**config.mk**
```make
export PLATFORM = ihp-sg13g2
export DESIGN_NAME = red_lane_serializer
export DESIGN_NICKNAME = d
export VERILOG_FILES = /design/src/rtl/red_lane_serializer.sv
export SDC_FILE = /design/constraint.sdc
export NUM_CORES = 1
export LEC_CHECK = 0
export ABC_AREA = 1
export BUFFER_PORTS_ARGS = -buffer_cell sg13g2_buf_2
export CORE_ASPECT_RATIO = 0.75
export CORE_MARGIN = 22
export CORE_UTILIZATION = 50
export CTS_BUF_LIST = sg13g2_buf_2
export DETAILED_ROUTE_END_ITERATION = 6
export PLACE_DENSITY = 0.71
export SLEW_MARGIN = 20
export SYNTH_ARGS = -nofsm -noshare
export SYNTH_HDL_FRONTEND = slang
export SYNTH_SLANG_ARGS = --single-unit
export TNS_END_PERCENT = 1
```
**constraint.sdc**
```tcl
create_clock -name clk -period 1.24 [get_ports clk]
set_input_delay 0.062 -clock clk [delete_from_list [all_inputs] [get_ports clk]]
set_output_delay 0.062 -clock clk [all_outputs]
set_load 0.02 [all_outputs]
```
**src/rtl/red_lane_serializer.sv**
```systemverilog
// Word-to-nibble-lane serializer with lane index, last flag and running lane sum.
// Optional RED_LANE_PARITY_EN adds out_par, the even parity of the current lane.
module red_lane_serializer #(
  parameter  int WIDTH = 16,
  parameter  int LANE  = 4,
  localparam int BEATS = WIDTH / LANE,
  localparam int IDXW  = (BEATS > 1) ? $clog2(BEATS) : 1,
  localparam int SUMW  = LANE + IDXW
) (
  input  logic            clk,
  input  logic            rst,
  input  logic            in_valid,
  output logic            in_ready,
  input  logic [WIDTH-1:0] in_data,
  input  logic            in_msb_first,
  output logic            out_valid,
  input  logic            out_ready,
  output logic [LANE-1:0] out_lane,
  output logic [IDXW-1:0] out_idx,
  output logic            out_last,
  output logic [SUMW-1:0] out_sum,
  output logic            busy
`ifdef RED_LANE_PARITY_EN
  ,
  output logic            out_par
`endif
);

  typedef enum logic {
    IDLE,
    SEND
  } state_t;

  state_t           state;
  logic [WIDTH-1:0] shreg;
  logic             msb_q;
  logic [LANE-1:0]  cap_lane;
  logic [LANE-1:0]  nxt_lane;

  // shreg holds only the lanes not yet presented on out_lane
  assign cap_lane = in_msb_first ? in_data[WIDTH-1 -: LANE]
                                 : in_data[LANE-1:0];
  assign nxt_lane = msb_q ? shreg[WIDTH-1 -: LANE]
                          : shreg[LANE-1:0];

  assign in_ready = !rst &&
    ((state == IDLE) ||
     ((state == SEND) && out_last && out_ready));

  always_ff @(posedge clk) begin
    if (rst) begin
      state     <= IDLE;
      shreg     <= '0;
      msb_q     <= 1'b0;
      out_valid <= 1'b0;
      out_lane  <= '0;
      out_idx   <= '0;
      out_last  <= 1'b0;
      out_sum   <= '0;
      busy      <= 1'b0;
`ifdef RED_LANE_PARITY_EN
      out_par   <= 1'b0;
`endif
    end else if (in_valid && in_ready) begin
      state     <= SEND;
      msb_q     <= in_msb_first;
      shreg     <= in_msb_first ? (in_data << LANE)
                                : (in_data >> LANE);
      out_valid <= 1'b1;
      busy      <= 1'b1;
      out_lane  <= cap_lane;
      out_idx   <= '0;
      out_last  <= (BEATS == 1);
      out_sum   <= SUMW'(cap_lane);
`ifdef RED_LANE_PARITY_EN
      out_par   <= ^cap_lane;
`endif
    end else if ((state == SEND) && out_ready) begin
      if (out_last) begin
        state     <= IDLE;
        out_valid <= 1'b0;
        busy      <= 1'b0;
      end else begin
        shreg    <= msb_q ? (shreg << LANE)
                          : (shreg >> LANE);
        out_lane <= nxt_lane;
        out_idx  <= out_idx + IDXW'(1);
        out_last <= (out_idx == IDXW'(BEATS - 2));
        out_sum  <= out_sum + SUMW'(nxt_lane);
`ifdef RED_LANE_PARITY_EN
        out_par  <= ^nxt_lane;
`endif
      end
    end
  end

endmodule

```
Yosys cells after proc, flatten, opt, wreduce, memory -nomap -nowiden
Cells that the tools add are included.
{ "totals": {"register_bits": 31} }
{ "op_classes": {"addsub": 2, "n_eq_ne": 2, "n_mux": 17, "n_bitwise": 2, "n_reduce_logical": 13} }
{ "ops": {"columns": ["operator", "n"], "rows": [
  ["two-way mux 16 bit", 5],
  ["two-way mux 4 bit", 8],
  ["adder 6 x 4 -> 6 bit", 1],
  ["AND reduction 2 bit", 3],
  ["logical AND 1 bit", 5],
  ["two-way mux 1 bit", 4],
  ["nonzero test 2 bit", 2],
  ["adder 2 x 1 -> 2 bit (second input constant)", 1],
  ["== test 2 bit (second input constant)", 1],
  ["!= test 2 x 1 -> 1 bit (second input constant)", 1],
  ["inverter 1 bit", 2],
  ["OR reduction 2 bit", 1],
  ["logical NOT 1 bit", 1],
  ["logical OR 1 bit", 1]
]} }

Longest topological paths before layout
Gate-level depths: netlist of the first run.
{ "logic_depth": {"depth_word": 7, "mapped_depth": 12} }

Least setup slack after synthesis of the first run
No wires, ideal clock.
{ "synth_timing": {"path_type": "flip-flop to flip-flop", "startpoint": "reg out_last", "endpoint": "reg out_sum[0]", "setup_time_ns": 0.138, "arrival_time_ns": 1.072, "t_required_ns": 1.102, "setup_slack_ns": 0.029, "stages_incl_launch_ff": 9, "n_path_buf": 2, "synth_period_minus_slack_ns": 1.211, "cell_sequence": "dfrbpq_1 -> a21oi_2 -> nor2_2 -> nand2_2 -> buf_4 -> nor2_2 -> buf_8 -> a22oi_1 -> a221oi_1"} }
{ "synth_between": {"elab_chain_len": 7, "word_cells_on_any_way": 9} }
{ "synth_rtl": {"columns": ["item", "line", "rtl"], "rows": [
  ["start: declaration", "20", "output logic out_last,"],
  ["start signal: assignment", "73", "out_last <= (BEATS == 1);"],
  ["start signal: assignment", "88", "out_last <= (out_idx == IDXW'(BEATS - 2));"],
  ["logical AND 1 bit (*) (2 in series)", "48", "((state == SEND) && out_last && out_ready));"],
  ["logical OR 1 bit (*)", "47", "((state == IDLE) ||"],
  ["logical AND 1 bit (*)", "46", "assign in_ready = !rst &&"],
  ["via in_ready", "13", "output logic in_ready,"],
  ["logical AND 1 bit (*)", "64", "end else if (in_valid && in_ready) begin"],
  ["!= test 2 x 1 -> 1 bit (no source line) / nonzero test 2 bit (equally long branches)", null, null],
  ["AND reduction 2 bit (no source line)", null, null],
  ["end signal: assignment", "74", "out_sum <= SUMW'(cap_lane);"],
  ["end signal: assignment", "89", "out_sum <= out_sum + SUMW'(nxt_lane);"],
  ["end: declaration", "21", "output logic [SUMW-1:0] out_sum,"]
]} }
Mark *: on every way through the listed nets, which the timed path passes. The rest lies on a longest branch.
A chain may end at the register's enable or synchronous reset.

Worst setup path after layout of the first run
{ "layout_timing": {"startpoint": "reg msb_q", "endpoint": "reg out_sum[5]"} }
{ "layout_between": {"elab_chain_len": 2} }
{ "layout_rtl": {"columns": ["item", "line", "rtl"], "rows": [
  ["start: declaration", "36", "logic msb_q;"],
  ["start signal: assignment", "66", "msb_q <= in_msb_first;"],
  ["two-way mux 4 bit", "43", "assign nxt_lane = msb_q ? shreg[WIDTH-1 -: LANE]"],
  ["adder 6 x 4 -> 6 bit", "89", null]
]} }
Every way passes these cells.

==> qor.log, run 1 <==
[routing] drc violations 0
[clock_tree] H-tree depth 3
[setup_path] largest driver fanout on the critical path 7
[layout] net total in the final layout 324
[layout] fin util 0.635
[place] number of port buffers 36
[run] max cap viols 0
[power] Static Leak 159 nW
[floorplanning] well-tap cell count 0
[place] half-perimeter wire length of the detailed placement result 5450 µm
[clock_tree] Root Driver buf_2
[timing] final critical path time including I/O delays and setup 1.20 ns
[global_route] number of global-route vias before repair 1801
[global_route] overflow left after global routing 0
[layout] commonest non-fill, non-tap cell in the layout buf_2
[routing] overall routed net length 6690 µm
[routing] Metal4 routed WL 266 µm
[layout] share of cells above drive strength 1 0.281
[setup_path] critical path startpoint category flip-flop
[floorplanning] number of I/O pins 37
[routing] detailed-routing wirelength on Metal2 3380 µm
[place] final RePlAce weighted congestion 0.476
[routing] first drt pass iteration count 4
[global_route] Global Route Usage Sum 0.0645
[floorplanning] die height 113 µm
[global_route] number of antenna violations at the first check in global routing 0
[routing] Initial DRC Count 113
[floorplanning] starting density of the core 0.509
[floorplanning] total die area 15400 µm²
[worst_hold_path] worst min-delay path category primary input to flip-flop
[layout] number of standard cells in the layout, taps in and fillers out 302
[synthesis] Seq/Total Area, Yosys 0.476
[power] Final Total Pwr 2.17 mW
[layout] most frequent cells in the layout 56 x buf_2, 35 x a21oi_1, 31 x tiehi
[routing] average routed wire per standard cell 22.1 µm
[timing] Highest Clock Rate 0.837 GHz
[synthesis] number of register bits inferred by synthesis 31
[floorplanning] number of rows created at floorplan 18
[synthesis] Cell Area, Synth 3190 µm²
[synthesis] Syn. warnings 1
[clock_tree] total number of clock tree sinks 31
[clock_tree] clock tree from TritonCTS built
[routing] antenna viol nets, final 0
[global_route] global-route wire length before repair 10700 µm
[synthesis] number of unique standard cell types used by synthesis 29
[timing] Worst Clk Skew 0.00817 ns
[setup_path] critical path class flip-flop to flip-flop
[layout] antenna fix cells 0
[layout] post-synthesis to final-layout area growth 24.8%
[synthesis] Post-Synthesis Cells 210
[timing] endpoints failing setup 0
[timing] count of endpoints failing hold in the final timing report 0
[timing] total count of max-transition violations in the final report 0
[power] Pwr Density 544 nW/µm²
[global_route] pin count of the biggest net entering global routing 9
[clock_tree] clock transition time at the flip-flop clock pins of the worst setup and hold paths 0.05 ns
[setup_path] data arrival time of the critical path 1.32 ns
[synthesis] syn avg cell area 15.2 µm²
[timing] part of the cycle the worst path needs 0.964
[clock_tree] clock latency at the later pin of the worst-skew pair 0.24 ns
[setup_path] Critical Path RT 1.36 ns
[power] Peak supply drop 3.56 mV
[clock_tree] number of clock buffers inserted by TritonCTS 9
[timing] setup repair after global routing missed its margin true
[synthesis] Top FF cell, synth dfrbpq_1
[timing] Sum Neg Setup Slack 0 ns
[floorplanning] DIE WIDTH 136 µm
[floorplanning] core box area 6270 µm²
[timing] pins over their fanout limit 0
[routing] wire length on Metal3 3040 µm
[outcome] run status finished, final reports clean
[timing] Least-Margin Pin Slew 0.248 ns
[setup_path] worst reg2reg setup slack 0.04 ns
[timing] Max transition margin 0.901
[clock_tree] buffers from clock root to sink, at most 2
[routing] vias per std cell 5.70
[routing] via count 1720
[setup_path] element type at the critical path end flip-flop
[place] number of cells after detailed placement 291
==> Yosys cell counts (all sizes together), types with 2 or more instances <==
library cell | number | area share
a21oi | 37 | 0.11
dfrbpq | 31 | 0.48
o21ai | 26 | 0.074
nand2 | 24 | 0.065
inv | 19 | 0.035
a22oi | 18 | 0.061
nor2 | 14 | 0.036
buf | 12 | 0.038
a221oi | 7 | 0.032
nor2b | 4 | 0.013
and2 | 3 | 0.0085
nand3 | 3 | 0.0085
nor3 | 3 | 0.0085
xor2 | 3 | 0.014
nand2b | 2 | 0.0074
==> repair_timing <==
| item | in CTS | in global routing |
|---|---|---|
| pin swaps | 0 | 2 |
| setup buffers | 0 | 1 |
| gates resized for setup | 1 | 10 |
| setup endpoints to repair | 1 | 19 |
| hold buffers | 0 | 0 |
==> power breakdown <==
part           switching (mW)  internal (mW)
combinational           0.193          0.135
sequential             0.0392           1.44
clock                   0.219          0.144
==> sequential cells by signal, summed over array words and instances, names as in the netlist <==
| name | cells |
|---|---|
| shreg | 16 |
| out_sum | 6 |
| out_lane | 4 |
| out_idx | 2 |
| msb_q | 1 |
| out_last | 1 |
| state | 1 |
==> kinds of logic after synthesis <==
group           count (synthesis)  share of synthesized area
compound gates                 89                      0.280
other cells                     1                    0.00227
flops                          31                      0.476
simple gates                   54                      0.150
xor+xnor                        3                     0.0136
buf+inv                        31                     0.0722
mux                             1                    0.00625
==> layer usage <==
| metal | GRT usage | vias to the layer above | part of all wire |
|---|---|---|---|
| Metal1 | - | 914 | - |
| Metal3 | 0.105 | 42 | 0.45 |
| Metal5 | 0 | - | 0 |
| Metal2 | 0.159 | 764 | 0.51 |
| Metal4 | 0 | 0 | 0.040 |
==> final timing paths <==
path / depth (start not counted) / from / endpoint
setup reg to reg: 12 / msb_q$_SDFFE_PP0P_ / out_sum[5]$_SDFFE_PP0P_
hold / removal: 3 / in_data[6] / shreg[2]$_SDFFE_PP0P_
hold reg to reg: 2 / out_sum[4]$_SDFFE_PP0P_ / out_sum[4]$_SDFFE_PP0P_
setup / recovery: 12 / msb_q$_SDFFE_PP0P_ / out_sum[5]$_SDFFE_PP0P_
==> per-stage QoR <==
stage | hold WS [ns] | cell area, µm² | worst slack [ns]
floorplan | 0.115 | 3410 | 0.0293
global placement | 0.299 | 3850 | 0.0865
detailed placement | 0.301 | 3850 | 0.0128
CTS | 0.0255 | 3940 | 0.0357
global route | 0.0167 | 3980 | -0.0428
finish | 0.0552 | 3980 | 0.0448
==> cell type report <==
| type | count | area [µm²] |
|---|---|---|
| clock buffer | 9 | 81.6 |
| clock inverter | 1 | 5.44 |
| fill | 344 | 2290 |
| inverter | 19 | 112 |
| multi-input combinational | 147 | 1440 |
| sequential | 31 | 1520 |
| tie | 31 | 225 |
| timing repair buffer | 64 | 595 |
==> critical path: stages (launching register included) <==
cell and delay (ns):
dfrbpq_2 0.24, inv_4 0.04, nand2_2 0.05, nand2_2 0.04
nand2_2 0.06, o21ai_1 0.15, nand2_2 0.08, nand2_2 0.05
nand2_2 0.05, nand2_2 0.04, nand3_1 0.12, nand2b_2 0.05
nor2b_2 0.10
(Power assumes the default switching activity.)
==> run 2, diff against run 1 <==
- CORE_MARGIN: 22 -> 24
- SETUP_SLACK_MARGIN: default -> 0.3
==> run 2 against run 1 <==
Core utilization grew 11 points. Sequential cell count is the same. Via count grew 4.5%. Combinational power grew 27%. Largest cell class unchanged. Largest power group unchanged. Worst hold slack lost 0.018 ns. Fmax grew 2.2%. Register-to-register slack gained 0.03 ns. Design area grew 11%. Wire length grew 7.9%.
==> qor.log, run 2 (same netlist as run 1, synthesis figures left out) <==
[routing] average routed wire per standard cell 22.6 µm
[clock_tree] number of clock buffers inserted by TritonCTS 9
[floorplanning] number of rows created at floorplan 17
[layout] fin area 4430 µm²
[setup_path] element type at the critical path end flip-flop
[floorplanning] DIE WIDTH 140 µm
[setup_path] largest driver fanout on the critical path 7
[timing] endpoints failing setup 0
[clock_tree] H-tree depth 3
[clock_tree] clock transition time at the flip-flop clock pins of the worst setup and hold paths 0.07 ns
[place] number of port buffers 36
[timing] Max transition margin 0.897
[global_route] global-route wire length before repair 10700 µm
[layout] most frequent cells in the layout 55 x buf_2, 31 x a21oi_1, 31 x tiehi
[routing] vias per std cell 5.63
[routing] drc violations 0
[timing] part of the cycle the worst path needs 0.943
[layout] flip-flop count of the largest register, all copies and words added 16
[floorplanning] number of I/O pins 37
[clock_tree] clock latency at the later pin of the worst-skew pair 0.25 ns
[routing] antenna viol nets, final 0
[timing] setup repair after global routing missed its margin true
[timing] pins over their fanout limit 0
[timing] Highest Clock Rate 0.855 GHz
[floorplanning] starting density of the core 0.539
[layout] antenna fix cells 0
[clock_tree] total number of clock tree sinks 31
[clock_tree] clock tree from TritonCTS built
[global_route] number of global-route vias before repair 1824
[power] Pwr Density 534 nW/µm²
[floorplanning] well-tap cell count 0
[timing] Worst Clk Skew 0.0171 ns
[timing] final-layout worst hold slack 0.0374 ns
[place] placed instance area 3890 µm²
[setup_path] critical path startpoint category flip-flop
[global_route] pin count of the biggest net entering global routing 9
[layout] post-synthesis to final-layout area growth 38.8%
[routing] via count 1797
[power] Static Leak 122 nW
[layout] register with the most flip-flops shreg
[run] max cap viols 0
[routing] first drt pass iteration count 4
[layout] share of cells above drive strength 1 0.351
[timing] Least-Margin Pin Slew 0.259 ns
[floorplanning] core box area 5920 µm²
[layout] net total in the final layout 336
[floorplanning] die height 117 µm
[place] final RePlAce weighted congestion 0.498
[setup_path] Critical Path RT 1.38 ns
[clock_tree] buffers from clock root to sink, at most 2
[worst_hold_path] worst min-delay path category primary input to flip-flop
[clock_tree] Root Driver buf_2
[place] half-perimeter wire length of the detailed placement result 5460 µm
[routing] overall routed net length 7220 µm
[timing] total count of max-transition violations in the final report 0
[global_route] number of antenna violations at the first check in global routing 0
[layout] Top Registers shreg: 16 flops, out_sum: 6 flops, out_lane: 4 flops
[outcome] run status finished, final reports clean
[power] Peak supply drop 4.20 mV
[global_route] overflow left after global routing 0
[routing] Initial DRC Count 114
[setup_path] critical path class flip-flop to flip-flop
[layout] commonest non-fill, non-tap cell in the layout buf_2
[global_route] Global Route Usage Sum 0.0588
[setup_path] data arrival time of the critical path 1.31 ns
[timing] count of endpoints failing hold in the final timing report 0
[timing] final critical path time including I/O delays and setup 1.17 ns
[floorplanning] total die area 16400 µm²
==> run 2: cell count changes in the layout (fill, tap and decap cells not counted), sizes merged <==
cell	change
buf	+15
dlygate4sd3	+2
==> run 2: worst max-delay path: stages (launching register included) <==
cell and delay, ns:
dfrbpq_2 0.26, nor2_1 0.06, a21oi_2 0.09, xor2_1 0.17, nand2_2 0.08, nand2_2 0.05
nand2_2 0.05, nand2_2 0.04, nand3_1 0.12, nand2b_2 0.05, nor2b_2 0.09
==> run 2: per-stage QoR <==
step	util	worst slack, ns	power (mW)	std cells	TNS (ns)
2_1_floorplan	-	0.0743	1.69	240	0
3_3_place_gp	0.657	0.0421	1.82	290	0
3_5_place_dp	0.657	0.0196	1.82	290	0
4_1_cts	0.700	0.0943	2.30	315	0
5_1_grt	0.748	-0.0167	2.46	319	-0.0321
6_report	0.748	0.0709	2.36	319	0
==> run 2: what timing repair did <==
item                                   in CTS  in global routing
setup endpoints to repair                  30                 30
hold buffers                                2                  0
gates resized for setup                     8                 39
endpoints found under the hold margin       2                  0
setup buffers                               8                  4
pin swaps                                   4                 37
==> run 2: cell type report <==
type | instances | area (µm²)
sequential | 31 | 1520
multi-input combinational | 147 | 1500
fill | 287 | 1490
timing repair buffer | 76 | 924
tie | 31 | 225
clock buffer | 14 | 127
inverter | 19 | 127
clock inverter | 1 | 5.44
==> run 2: path summary, 6_finish.rpt <==
| check | startpoint | end | slack, ns | depth (start not counted) |
|---|---|---|---|---|
| max | msb_q$_SDFFE_PP0P_ | out_sum[5]$_SDFFE_PP0P_ | 0.07 | 10 |
| min | in_data[8] | shreg[12]$_SDFFE_PP0P_ | 0.04 | 3 |
| max reg2reg | msb_q$_SDFFE_PP0P_ | out_sum[5]$_SDFFE_PP0P_ | 0.07 | 10 |
| min reg2reg | out_sum[4]$_SDFFE_PP0P_ | out_sum[4]$_SDFFE_PP0P_ | 0.32 | 2 |
==> run 2: report_power, final <==
| group | total [mW] | internal, mW | switching, mW |
|---|---|---|---|
| clock network | 0.468 | 0.221 | 0.247 |
| logic | 0.418 | 0.200 | 0.218 |
| registers | 1.48 | 1.44 | 0.0422 |
==> run 2: per-layer routing <==
layer / vias to the layer above / GRT usage / wire length [µm]
Metal1: 947 / - / -
Metal3: 49 / 0.0999 / 3240
Metal5: - / 0 / 0
Metal2: 801 / 0.139 / 3680
Metal4: 0 / 0 / 297
